--- config.mk ---
export PLATFORM = ihp-sg13g2
export DESIGN_NAME = alu_rr_sched_flat
export DESIGN_NICKNAME = d
export VERILOG_FILES = /design/src/rtl/alu_rr_sched_pkg.sv /design/src/rtl/alu_rr_sched_if.sv /design/src/rtl/alu_rr_sched_rr_arbiter.sv /design/src/rtl/alu_rr_sched.sv /design/src/flat_wrapper.sv
export SDC_FILE = /design/constraint.sdc
export NUM_CORES = 1
export LEC_CHECK = 0
export BUFFER_PORTS_ARGS = -buffer_cell sg13g2_buf_1
export CAP_MARGIN = 20
export CORE_UTILIZATION = 35
export DETAILED_ROUTE_END_ITERATION = 12
export SLEW_MARGIN = 5
export SYNTH_ARGS = -nofsm -noshare
export SYNTH_HDL_FRONTEND = slang
export SYNTH_SLANG_ARGS = --single-unit
--- constraint.sdc ---
create_clock -name clk -period 1.91 [get_ports clk]
set_input_delay 0.382 -clock clk [delete_from_list [all_inputs] [get_ports clk]]
set_output_delay 0.382 -clock clk [all_outputs]
set_load 0.05 [all_outputs]
--- src/rtl/alu_rr_sched_pkg.sv ---
// ---------------------------------------------------------------------------
// alu_rr_sched_pkg
// Shared types and constants for the round-robin ALU scheduler.
//   ALU_IN_W / ALU_OUT_W : ALU operand and result widths
//   a_op_e / b_op_e      : ALU opcode encodings (forwarded, never decoded here)
//   alu_cmd_t            : one latched ALU command
//   sched_state_e        : scheduler FSM states
//   idx_w()              : index width helper that never returns 0
// ---------------------------------------------------------------------------
package alu_rr_sched_pkg;

  localparam int ALU_IN_W  = 5;
  localparam int ALU_OUT_W = 6;

  typedef enum logic [2:0] {
    ADD_A  = 3'd0,
    SUB_A  = 3'd1,
    AND_A  = 3'd2,
    OR_A   = 3'd3,
    XOR_A  = 3'd4,
    PASS_A = 3'd5,
    NOT_A  = 3'd6,
    NEG_A  = 3'd7
  } a_op_e;

  typedef enum logic [1:0] {
    ADDTWO_B_2 = 2'd0,
    SUBONE_B_2 = 2'd1,
    PASS_B_2   = 2'd2,
    NEG_B_2    = 2'd3
  } b_op_e;

  typedef struct packed {
    logic [ALU_IN_W-1:0] A;
    logic [ALU_IN_W-1:0] B;
    logic                a_en;
    logic                b_en;
    logic [2:0]          a_op;
    logic [1:0]          b_op;
  } alu_cmd_t;

  typedef enum logic [1:0] {
    IDLE  = 2'd0,
    ISSUE = 2'd1,
    WAIT  = 2'd2,
    RESP  = 2'd3
  } sched_state_e;

  // Width of an index/counter able to hold 0..n-1; at least one bit so that
  // single-value ranges still give a legal vector.
  function automatic int idx_w(input int n);
    return (n > 1) ? $clog2(n) : 1;
  endfunction

endpackage

--- src/rtl/alu_rr_sched_if.sv ---
// ---------------------------------------------------------------------------
// alu_rr_sched_if
// Bundles the requester command/response channels and the ALU port of the
// scheduler.
//   req_*  : per-requester command channel (valid/ready)
//   rsp_*  : per-requester response channel (valid/ready), shared rsp_C
//   alu_*  : operand/opcode/enable outputs to the ALU, alu_C result back
// Modports:
//   slave  : scheduler side
//   master : requester agents + ALU side
//
// Handshake rule for both channels: a transfer happens on a rising clk edge
// where valid and ready are both high for the same requester bit. Once the
// scheduler raises rsp_valid it keeps it and rsp_C stable until that
// transfer; ready never depends on anything but the scheduler's own state
// and the current valid bits.
// ---------------------------------------------------------------------------
interface alu_rr_sched_if
  import alu_rr_sched_pkg::*;
#(
  parameter int NUM_REQ = 2
);

  logic [NUM_REQ-1:0]          req_valid;
  logic [NUM_REQ-1:0]          req_ready;
  logic [ALU_IN_W*NUM_REQ-1:0] req_A;
  logic [ALU_IN_W*NUM_REQ-1:0] req_B;
  logic [NUM_REQ-1:0]          req_a_en;
  logic [NUM_REQ-1:0]          req_b_en;
  logic [3*NUM_REQ-1:0]        req_a_op;
  logic [2*NUM_REQ-1:0]        req_b_op;

  logic [NUM_REQ-1:0]          rsp_valid;
  logic [NUM_REQ-1:0]          rsp_ready;
  logic [ALU_OUT_W-1:0]        rsp_C;

  logic [ALU_IN_W-1:0]         alu_A;
  logic [ALU_IN_W-1:0]         alu_B;
  logic                        alu_a_en;
  logic                        alu_b_en;
  logic [2:0]                  alu_a_op;
  logic [1:0]                  alu_b_op;
  logic [ALU_OUT_W-1:0]        alu_C;

  modport slave (
    input  req_valid, req_A, req_B, req_a_en, req_b_en, req_a_op, req_b_op,
    input  rsp_ready, alu_C,
    output req_ready, rsp_valid, rsp_C,
    output alu_A, alu_B, alu_a_en, alu_b_en, alu_a_op, alu_b_op
  );

  modport master (
    output req_valid, req_A, req_B, req_a_en, req_b_en, req_a_op, req_b_op,
    output rsp_ready, alu_C,
    input  req_ready, rsp_valid, rsp_C,
    input  alu_A, alu_B, alu_a_en, alu_b_en, alu_a_op, alu_b_op
  );

endinterface

--- src/rtl/alu_rr_sched_rr_arbiter.sv ---
// ---------------------------------------------------------------------------
// alu_rr_sched_rr_arbiter
// Combinational round-robin pick: the first set req_i bit found searching
// upward from ptr_i, wrapping modulo NUM_REQ.
//   req_i       : request vector
//   ptr_i       : highest-priority index for this pick
//   grant_o     : one-hot grant (all zero when nothing requests)
//   grant_idx_o : index of the granted bit (0 when nothing requests)
//   grant_any_o : some request was granted
// ---------------------------------------------------------------------------
module alu_rr_sched_rr_arbiter
  import alu_rr_sched_pkg::*;
#(
  parameter int NUM_REQ = 2,
  parameter int IDX_W   = idx_w(NUM_REQ)
) (
  input  logic [NUM_REQ-1:0] req_i,
  input  logic [IDX_W-1:0]   ptr_i,
  output logic [NUM_REQ-1:0] grant_o,
  output logic [IDX_W-1:0]   grant_idx_o,
  output logic               grant_any_o
);

  int               cand;
  logic [IDX_W-1:0] cand_idx;
  logic             found;

  always_comb begin
    grant_o     = '0;
    grant_idx_o = '0;
    found       = 1'b0;
    cand        = 0;
    cand_idx    = '0;
    for (int k = 0; k < NUM_REQ; k++) begin
      // Wrap with a subtract rather than %, valid since ptr_i < NUM_REQ.
      cand = int'(ptr_i) + k;
      if (cand >= NUM_REQ) cand = cand - NUM_REQ;
      cand_idx = IDX_W'(cand);
      if (!found && req_i[cand_idx]) begin
        found              = 1'b1;
        grant_o[cand_idx]  = 1'b1;
        grant_idx_o        = cand_idx;
      end
    end
  end

  assign grant_any_o = found;

endmodule

--- src/rtl/alu_rr_sched.sv ---
// ---------------------------------------------------------------------------
// alu_rr_sched
// Shares one registered ALU between NUM_REQ requesters. A command is accepted
// in IDLE, driven onto the ALU for exactly one ISSUE cycle, the result is
// captured ALU_LAT cycles after that issue edge, and then offered back to
// the owning requester until it is accepted.
//   clk, rst : clock, asynchronous active-high reset
//   bus      : alu_rr_sched_if.slave (requester channels + ALU port)
//   busy     : high whenever the FSM is not in IDLE
//   state_o  : current FSM state, for observation
// ---------------------------------------------------------------------------
module alu_rr_sched
  import alu_rr_sched_pkg::*;
#(
  parameter int NUM_REQ = 2,
  parameter int ALU_LAT = 1
) (
  input  logic          clk,
  input  logic          rst,
  alu_rr_sched_if.slave bus,
  output logic          busy,
  output sched_state_e  state_o
);

  localparam int               IDX_W    = idx_w(NUM_REQ);
  localparam int               LAT_W    = idx_w(ALU_LAT);
  localparam logic [IDX_W-1:0] LAST_IDX = IDX_W'(NUM_REQ - 1);
  localparam logic [LAT_W-1:0] LAT_LOAD = LAT_W'(ALU_LAT - 1);

  sched_state_e         state_q, state_d;
  logic [IDX_W-1:0]     rr_ptr_q, rr_ptr_d;
  logic [IDX_W-1:0]     owner_q, owner_d;
  alu_cmd_t             cmd_q, cmd_d;
  logic [LAT_W-1:0]     lat_cnt_q, lat_cnt_d;
  logic [ALU_OUT_W-1:0] rsp_c_q, rsp_c_d;

  logic [NUM_REQ-1:0]   grant;
  logic [IDX_W-1:0]     grant_idx;
  logic                 grant_any;
  alu_cmd_t             req_cmd [NUM_REQ];

  alu_rr_sched_rr_arbiter #(
    .NUM_REQ (NUM_REQ),
    .IDX_W   (IDX_W)
  ) u_arb (
    .req_i       (bus.req_valid),
    .ptr_i       (rr_ptr_q),
    .grant_o     (grant),
    .grant_idx_o (grant_idx),
    .grant_any_o (grant_any)
  );

  // Unpack the flat per-requester buses into one command per requester.
  always_comb begin
    for (int i = 0; i < NUM_REQ; i++) begin
      req_cmd[i].A    = bus.req_A[i*ALU_IN_W +: ALU_IN_W];
      req_cmd[i].B    = bus.req_B[i*ALU_IN_W +: ALU_IN_W];
      req_cmd[i].a_en = bus.req_a_en[i];
      req_cmd[i].b_en = bus.req_b_en[i];
      req_cmd[i].a_op = bus.req_a_op[i*3 +: 3];
      req_cmd[i].b_op = bus.req_b_op[i*2 +: 2];
    end
  end

  always_ff @(posedge clk or posedge rst) begin
    if (rst) begin
      state_q   <= IDLE;
      rr_ptr_q  <= '0;
      owner_q   <= '0;
      cmd_q     <= '0;
      lat_cnt_q <= '0;
      rsp_c_q   <= '0;
    end else begin
      state_q   <= state_d;
      rr_ptr_q  <= rr_ptr_d;
      owner_q   <= owner_d;
      cmd_q     <= cmd_d;
      lat_cnt_q <= lat_cnt_d;
      rsp_c_q   <= rsp_c_d;
    end
  end

  always_comb begin
    state_d   = state_q;
    rr_ptr_d  = rr_ptr_q;
    owner_d   = owner_q;
    cmd_d     = cmd_q;
    lat_cnt_d = lat_cnt_q;
    rsp_c_d   = rsp_c_q;
    case (state_q)
      IDLE: begin
        if (grant_any) begin
          cmd_d    = req_cmd[grant_idx];
          owner_d  = grant_idx;
          rr_ptr_d = (grant_idx == LAST_IDX) ? '0 : grant_idx + 1'b1;
          state_d  = ISSUE;
        end
      end
      ISSUE: begin
        lat_cnt_d = LAT_LOAD;
        state_d   = WAIT;
      end
      WAIT: begin
        // lat_cnt reaches 0 in cycle issue+ALU_LAT, when alu_C is valid.
        if (lat_cnt_q == '0) begin
          rsp_c_d = bus.alu_C;
          state_d = RESP;
        end else begin
          lat_cnt_d = lat_cnt_q - 1'b1;
        end
      end
      RESP: begin
        if (bus.rsp_ready[owner_q]) state_d = IDLE;
      end
      default: state_d = IDLE;
    endcase
  end

  // Outputs decode from registered state only (plus the arbiter grant in
  // IDLE), so they drop with the asynchronous reset. The ALU port is zeroed
  // outside ISSUE so the ALU never sees a stale enable.
  always_comb begin
    bus.req_ready = '0;
    bus.rsp_valid = '0;
    bus.alu_A     = '0;
    bus.alu_B     = '0;
    bus.alu_a_en  = 1'b0;
    bus.alu_b_en  = 1'b0;
    bus.alu_a_op  = '0;
    bus.alu_b_op  = '0;
    if (state_q == IDLE && !rst) bus.req_ready = grant;
    if (state_q == RESP) bus.rsp_valid[owner_q] = 1'b1;
    if (state_q == ISSUE) begin
      bus.alu_A    = cmd_q.A;
      bus.alu_B    = cmd_q.B;
      bus.alu_a_en = cmd_q.a_en;
      bus.alu_b_en = cmd_q.b_en;
      bus.alu_a_op = cmd_q.a_op;
      bus.alu_b_op = cmd_q.b_op;
    end
  end

  assign bus.rsp_C = rsp_c_q;
  assign busy      = (state_q != IDLE);
  assign state_o   = state_q;

endmodule

--- src/flat_wrapper.sv ---
// flat-port wrapper written by rule: the top's interface ports become plain ports
module alu_rr_sched_flat import alu_rr_sched_pkg::*;
#(
  parameter int NUM_REQ = 2,
  parameter int ALU_LAT = 1
)
  (clk, rst, busy, state_o, bus_req_valid, bus_req_A, bus_req_B, bus_req_a_en, bus_req_b_en, bus_req_a_op, bus_req_b_op, bus_rsp_ready, bus_alu_C, bus_req_ready, bus_rsp_valid, bus_rsp_C, bus_alu_A, bus_alu_B, bus_alu_a_en, bus_alu_b_en, bus_alu_a_op, bus_alu_b_op);
  alu_rr_sched_if #(.NUM_REQ(NUM_REQ)) bus_i ();
  input  logic clk;
  input  logic rst;
  output logic busy;
  output sched_state_e state_o;
  input wire logic [$bits(bus_i.req_valid)-1:0] bus_req_valid;
  input wire logic [$bits(bus_i.req_A)-1:0] bus_req_A;
  input wire logic [$bits(bus_i.req_B)-1:0] bus_req_B;
  input wire logic [$bits(bus_i.req_a_en)-1:0] bus_req_a_en;
  input wire logic [$bits(bus_i.req_b_en)-1:0] bus_req_b_en;
  input wire logic [$bits(bus_i.req_a_op)-1:0] bus_req_a_op;
  input wire logic [$bits(bus_i.req_b_op)-1:0] bus_req_b_op;
  input wire logic [$bits(bus_i.rsp_ready)-1:0] bus_rsp_ready;
  input wire logic [$bits(bus_i.alu_C)-1:0] bus_alu_C;
  output wire logic [$bits(bus_i.req_ready)-1:0] bus_req_ready;
  output wire logic [$bits(bus_i.rsp_valid)-1:0] bus_rsp_valid;
  output wire logic [$bits(bus_i.rsp_C)-1:0] bus_rsp_C;
  output wire logic [$bits(bus_i.alu_A)-1:0] bus_alu_A;
  output wire logic [$bits(bus_i.alu_B)-1:0] bus_alu_B;
  output wire logic [$bits(bus_i.alu_a_en)-1:0] bus_alu_a_en;
  output wire logic [$bits(bus_i.alu_b_en)-1:0] bus_alu_b_en;
  output wire logic [$bits(bus_i.alu_a_op)-1:0] bus_alu_a_op;
  output wire logic [$bits(bus_i.alu_b_op)-1:0] bus_alu_b_op;
  assign bus_i.req_valid = bus_req_valid;
  assign bus_i.req_A = bus_req_A;
  assign bus_i.req_B = bus_req_B;
  assign bus_i.req_a_en = bus_req_a_en;
  assign bus_i.req_b_en = bus_req_b_en;
  assign bus_i.req_a_op = bus_req_a_op;
  assign bus_i.req_b_op = bus_req_b_op;
  assign bus_i.rsp_ready = bus_rsp_ready;
  assign bus_i.alu_C = bus_alu_C;
  assign bus_req_ready = bus_i.req_ready;
  assign bus_rsp_valid = bus_i.rsp_valid;
  assign bus_rsp_C = bus_i.rsp_C;
  assign bus_alu_A = bus_i.alu_A;
  assign bus_alu_B = bus_i.alu_B;
  assign bus_alu_a_en = bus_i.alu_a_en;
  assign bus_alu_b_en = bus_i.alu_b_en;
  assign bus_alu_a_op = bus_i.alu_a_op;
  assign bus_alu_b_op = bus_i.alu_b_op;
  alu_rr_sched #(.NUM_REQ(NUM_REQ), .ALU_LAT(ALU_LAT)) u_core (.clk(clk), .rst(rst), .bus(bus_i), .busy(busy), .state_o(state_o));
endmodule
==> metrics.yaml, run 1 <==
run_status:
  status: "finished, final reports clean"
pwr:
  pwr-share-comb: 0.437
  p_sw_uw: 956
  power.density_nw_per_um2: 721
  power_frac_clock: 0.085
  internal-power_mw: 1.55
  power.share.switching: 0.382
  seq_power_share: 0.478
  ir_worst_vdd_mv: 3.20
  p_leak_nw: 315
detailed_routing:
  num_vias: 1472
  via_per_inst: 5.53
  wl_um: 6770
  drt_pass1_iterations: 4
  ant_nets: 0
  dr_wl_metal4_um: 34
  metal3_length_um: 3130
  wire_per_inst_um: 25.5
  drc: 0
  drt_iter0_drc: 104
  routedLengthmetal2_um: 3620
  top_layer: "Metal4"
timing:
  setup_violations: 0
  fmax_ghz: 0.643
  slew_headroom: 0.903
  grt_setup_unrepaired: "false"
  tns_ns: 0
  finalHoldViolCount: 0
  worst_slack_ns: 0.355
  fin_crit_sh: 0.814
  min_period_ns: 1.55
  drv_fanout: 0
  clock_skew_ns: 0.00329
  slew_viol_final: 0
  worst_pin_slew_ns: 0.244
setup_path:
  reg2reg_slack_ns: 0.88
  crit_chain: "buf_1 > nor2b_1 > nor2_1 > nor4_1 > buf_1"
  critical_path.most_common_cell: "buf_1"
  cp.required_ns: 1.53
  cpPeakStageDelay_ns: 0.24
  worstRegToRegCells: 5
  critPathKind: "input port to output pin"
  path_buf_inv: 2
  slowest_stage: "buf_1"
  critPathCaptureType: "output pin"
  crit_fanout: 6
  cp-start-kind: "input port"
  worstReg2RegStart: "u_core.state_o[1]"
  reg2reg_to: "u_core.cmd_q[9]"
  cpLargestDelayFamily: "simple AND/OR/NAND/NOR gates"
  cp-startpoint: "bus_req_valid[0]"
  crit_path_end: "bus_req_ready[0]"
  arrival_ns: 1.17
  cp_num_cells: 5
cts:
  clockBufferDepth: 2
  ctsResizeCount: 0
  cts-root-buf: "buf_4"
  htreeDepth: 2
  clk_pin_slew_worst_paths_ns: 0.05
  cts_setup_buffers: 0
  cts_buffers: 5
  clock-sinks: 27
  clk_latency_ns: 0.19
  hold_buffers: 0
  cts_tree: "done"
flow_run:
  cap_violations: 0
floorplan:
  io_pins: 76
  start_util: 0.358
  floorplan.rows: 24
  nWellTaps: 0
  die_w_um: 127
  die_area_um2: 16200
  coreArea_um2: 8320
  die_h_um: 127
synth:
  synth_comb_area_leader: "compound AO/OA/AOI/OAI gates"
  synthXorXnorAreaFrac: 0
  syn_area_per_cell_um2: 16.8
  yosysSeqAreaShare: 0.445
  syn_area_um2: 2970
  syn-num-nets: 223
  synth_compound_area_frac: 0.206
  ys_ff_latch: 27
  yosys_warnings: 1
  synth-simple-area-share: 0.146
  syn_inst: 177
  synthDistinctLibCells: 25
  synth_mux_area_frac: 0.0555
layout:
  n_fill_cell: 545
  mostFrequentLayoutCell: "buf_1"
  antenna_cells: 0
  layout-drive-gt1-share: 0.0526
  final_cell_mix: "buf_1, dfrbpq_1, inv_1"
  area_growth_pct: 16.8
  final_area_um2: 3470
  instances_no_fill: 266
  layout.nets: 313
  final_util: 0.418
worst_hold_path:
  hold_path_class: "flop to flop"
placed_design:
  dp_cells: 260
  port_buffers: 75
  place_ws_ns: 0.357
  place_congestion: 0.503
  hpwl_um: 5870
  placed_area_um2: 3400
grt:
  grt_overflow: 0
  grt_pass1_vias: 1583
  grt_pass1_wl_um: 10200
  track_usage: 0.0585
  grt_max_degree: 9
  grt_antenna_before_repair: 0
==> registers in the layout (all words and copies together), names as in the netlist <==
signal            cells
u_core.cmd_q         17
u_core.state_o        2
u_core.bus.rsp_C      6
u_core.rr_ptr_q       1
u_core.owner_q        1
==> layer usage <==
| metal | track usage | vias to the layer above |
|---|---|---|
| Metal5 | 0 | - |
| Metal1 | - | 838 |
| Metal3 | 0.0967 | 8 |
| Metal4 | 0 | 0 |
| Metal2 | 0.143 | 626 |
==> worst register-to-register path, stage by stage (launching register included) <==
cell and delay (ns):
dfrbpq_1 0.25, nor2_2 0.12, inv_1 0.14, buf_1 0.16
a221oi_1 0.16, a22oi_1 0.08
==> layout make-up <==
class                      count  area, µm²  area share
clock buffer                   5       72.6      0.0209
clock inverter                 1       5.44     0.00157
inverter                      23        134      0.0386
multi-input combinational    110       1210       0.349
sequential                    27       1320       0.381
timing repair buffer         100        726       0.209
==> per-stage QoR <==
step                      hold WS [ns]  power (mW)
after detailed placement         0.294        2.31
after floorplan                  0.277        2.11
after global placement           0.289        2.30
after global routing             0.317        2.64
final                            0.305        2.50
after CTS                        0.309        2.53
==> power groups by stage <==
stage / clock network (mW) / logic [mW] / registers [mW]
after CTS: 0.222 / 1.11 / 1.20
after detailed placement: 0 / 1.11 / 1.21
after global placement: 0 / 1.09 / 1.20
after global routing: 0.237 / 1.19 / 1.21
after floorplan: 0 / 0.782 / 1.33
final: 0.214 / 1.09 / 1.20
==> kinds of logic after synthesis <==
kind of cell | after synthesis
muxes | 9
buffers and inverters | 40
and+or+nand+nor | 47
DFF | 27
AOI/OAI and AO/OA | 54
==> cell usage after synthesis (all sizes together) <==
| master | count | area [µm²] |
|---|---|---|
| dfrbpq | 27 | 1320 |
| inv | 23 | 134 |
| nor3 | 19 | 172 |
| o21ai | 19 | 172 |
| and2 | 18 | 163 |
| a221oi | 17 | 247 |
| a22oi | 17 | 184 |
| buf | 17 | 303 |
| mux2 | 9 | 165 |
| nor2 | 4 | 36.3 |
| nand2 | 2 | 18.1 |
| a21oi | 1 | 9.07 |
| nand2b | 1 | 14.5 |
| nor2b | 1 | 9.07 |
| nor4 | 1 | 10.9 |
| or2 | 1 | 10.9 |
==> worst min-delay path by stage <==
stage               depth (start not counted)  slack (ns)        startpoint          endpoint
floorplan                                   2        0.28   u_core.cmd_q[0]   u_core.cmd_q[0]
global placement                            2        0.29  u_core.cmd_q[13]  u_core.cmd_q[13]
detailed placement                          2        0.29   u_core.cmd_q[3]   u_core.cmd_q[3]
CTS                                         2        0.31   u_core.cmd_q[3]   u_core.cmd_q[3]
global route                                2        0.32   u_core.cmd_q[0]   u_core.cmd_q[0]
finish                                      2        0.31   u_core.cmd_q[1]   u_core.cmd_q[1]
(Power assumes the default switching activity.)
==> inputs of run 2 (changes only) <==
==> constraint.sdc (replaced) <==
create_clock -name clk -period 1.4 [get_ports clk]
set_input_delay 0.28 -clock clk [delete_from_list [all_inputs] [get_ports clk]]
set_output_delay 0.28 -clock clk [all_outputs]
set_load 0.05 [all_outputs]
==> run 2 against run 1 <==
Total power increased by 39%. Non-clock buffer count increased by 1. First-iteration DRC count decreased by 25%. Sequential power increased by 37%. Worst hold slack got worse by 0.050 ns. Clock skew increased by 0.0011 ns. Utilization increased by 1.2 points. Clock-buffer cell count unchanged. Critical path depth decreased by 1. Wire length increased by 1.8%. Critical endpoint is now bus_alu_a_en. Largest cell class unchanged. Largest power group unchanged.
==> metrics.yaml, run 2 (synthesis results as in run 1) <==
detailed_routing:
  drc: 0  # unchanged
  via_per_inst: 5.69  # was 5.53
  wl_um: 6900  # was 6770 µm
  num_vias: 1519  # was 1,472
  ant_nets: 0  # unchanged
  wire_per_inst_um: 25.8  # was 25.5 µm
  drt_pass1_iterations: 4  # unchanged
  drt_iter0_drc: 78  # was 104
cts:
  htreeDepth: 2  # unchanged
  clock-sinks: 27  # unchanged
  hold_buffers: 0  # unchanged
  clockBufferDepth: 2  # unchanged
  clk_pin_slew_worst_paths_ns: 0.05  # about the same
  cts-root-buf: "buf_4"  # unchanged
  cts_buffers: 5  # unchanged
  clk_latency_ns: 0.20  # was 0.19 ns
  cts_tree: "done"  # unchanged
layout:
  area_growth_pct: 20.1  # was 16.8%
  largest_register_ff_count: 17  # unchanged
  final_cell_mix: "buf_1, dfrbpq_1, o21ai_1, inv_1"  # was buf_1, dfrbpq_1, inv_1
  instances_no_fill: 267  # was 266
  layout-drive-gt1-share: 0.109  # was 0.0526
  n_fill_cell: 539  # was 545
  seq_area_um2: 1320  # unchanged
  antenna_cells: 0  # unchanged
  multi_input_area_um2: 1230  # was 1210 µm²
  regMostFlops: "u_core.cmd_q"  # unchanged
  mostFrequentLayoutCell: "buf_1"  # unchanged
  layout.nets: 314  # was 313
placed_design:
  hpwl_um: 5800  # was 5870 µm
  dp_cells: 261  # was 260
  port_buffers: 75  # unchanged
  place_congestion: 0.498  # was 0.503
timing:
  drv_fanout: 0  # unchanged
  slew_viol_final: 0  # unchanged
  setup_violations: 0  # unchanged
  clock_skew_ns: 0.00437  # was 0.00329 ns
  min_period_ns: 1.32
  fmax_ghz: 0.756
  worst_pin_slew_ns: 0.229  # was 0.244 ns
  finalHoldViolCount: 0  # unchanged
  slew_headroom: 0.909  # was 0.903
  fin_crit_sh: 0.945
floorplan:
  die_area_um2: 16200  # unchanged
  start_util: 0.358  # unchanged
  io_pins: 76  # unchanged
  die_w_um: 127  # unchanged
  die_h_um: 127  # unchanged
  nWellTaps: 0  # unchanged
  floorplan.rows: 24  # unchanged
  coreArea_um2: 8320  # unchanged
grt:
  grt_max_degree: 9  # unchanged
  track_usage: 0.0587  # was 0.0585
  grt_overflow: 0  # unchanged
  grt_pass1_vias: 1550  # was 1,583
  grt_antenna_before_repair: 0  # unchanged
  grt_pass1_wl_um: 10200  # about the same
setup_path:
  cp-start-kind: "flop"  # was input port
  crit_chain: "inv_2 > buf_1 > nor3_1 > buf_1"  # was buf_1 > nor2b_1 > nor2_1 > nor4_1 > buf_1
  critPathCaptureType: "output pin"  # unchanged
  critical_path.most_common_cell: "buf_1"  # unchanged
  path_buf_inv: 3  # was 2
  cp.required_ns: 1.12  # was 1.53 ns
  critPathKind: "flop to output pin"  # was input port to output pin
  crit_fanout: 7  # was 6
  arrival_ns: 1.04  # was 1.17 ns
  cpLargestDelayFamily: "buffers and inverters"  # was simple AND/OR/NAND/NOR gates
  cpPeakStageDelay_ns: 0.24  # about the same
  slowest_stage: "dfrbpq_1"  # was buf_1
pwr:
  ir_worst_vdd_mv: 6.09  # was 3.20 mV
  total_power_mw: 3.48  # was 2.50 mW
  power.density_nw_per_um2: 973  # was 721 nW/µm²
  p_leak_nw: 310  # was 315 nW
worst_hold_path:
  hold_path_class: "input port to flop"  # was flop to flop
run_status:
  status: "finished, final reports clean"  # unchanged
flow_run:
  cap_violations: 0  # unchanged
run 2: changes by cell type in the layout (fill, tap and decap cells not counted):
| cell | before | now |
|---|---|---|
| buf_1 | 100 | 90 |
| buf_2 | 0 | 7 |
| buf_8 | 0 | 3 |
| inv_1 | 21 | 19 |
| inv_2 | 2 | 4 |
| buf_4 | 5 | 6 |
| nor3_1 | 19 | 18 |
| nor3_2 | 0 | 1 |
| nor4_1 | 1 | 0 |
| nor4_2 | 0 | 1 |
run 2: tightest hold or removal path: stages:
cell and delay, ns:
buf_1 0.05, o21ai_1 0.04, a22oi_1 0.05
run 2: power breakdown:
group | total, mW | internal [mW] | switching, mW
clock | 0.293 | 0.134 | 0.158
combinational | 1.55 | 0.480 | 1.07
sequential | 1.64 | 1.54 | 0.0954
run 2: layout make-up:
cell class,instances,area share
Clock buffer,5,0.0203
Clock inverter,1,0.00152
Inverter,23,0.0386
Multi-Input combinational cell,110,0.345
Sequential cell,27,0.370
Timing Repair Buffer,101,0.224
run 2: routing by layer:
layer	track usage	wire length, µm	up-vias
Metal2	0.143	3590	653
Metal1	-	-	839
Metal4	0	76	2
Metal5	0	14	-
Metal3	0.0969	3220	25
run 2: repair_timing:
| item | CTS | global route |
|---|---|---|
| setup buffers | 0 | 0 |
| setup endpoints to repair | 0 | 16 |
| resized for setup | 0 | 11 |
| endpoints found under the hold margin | 0 | 0 |
run 2: path summary, 6_finish.rpt:
kind                                        start          endpoint  slack [ns]  cells after the start
worst max-delay path            u_core.state_o[0]      bus_alu_a_en        0.08                      4
worst min-delay path                 bus_req_A[3]  u_core.cmd_q[15]        0.26                      3
worst max register to register  u_core.state_o[1]   u_core.cmd_q[7]        0.43                      5
worst min register to register   u_core.cmd_q[13]  u_core.cmd_q[13]        0.31                      2
max in group asynchronous                     rst  u_core.cmd_q[10]        0.67                      3
min in group asynchronous                     rst   u_core.rr_ptr_q        0.43                      2
run 2: per-stage QoR:
stage / hold slack, ns / utilization / setup TNS (ns) / cell area [µm²] / setup WS, ns
4_1_cts: 0.247 / 0.427 / 0 / 3550 / 0.000342
6_report: 0.255 / 0.430 / 0 / 3570 / 0.0776
5_1_grt: 0.245 / 0.430 / -0.0169 / 3570 / -0.0169
3_5_place_dp: 0.295 / 0.417 / 0 / 3470 / 0.216
2_1_floorplan: 0.277 / - / 0 / 2990 / 0.0298
3_3_place_gp: 0.288 / 0.417 / 0 / 3470 / 0.240
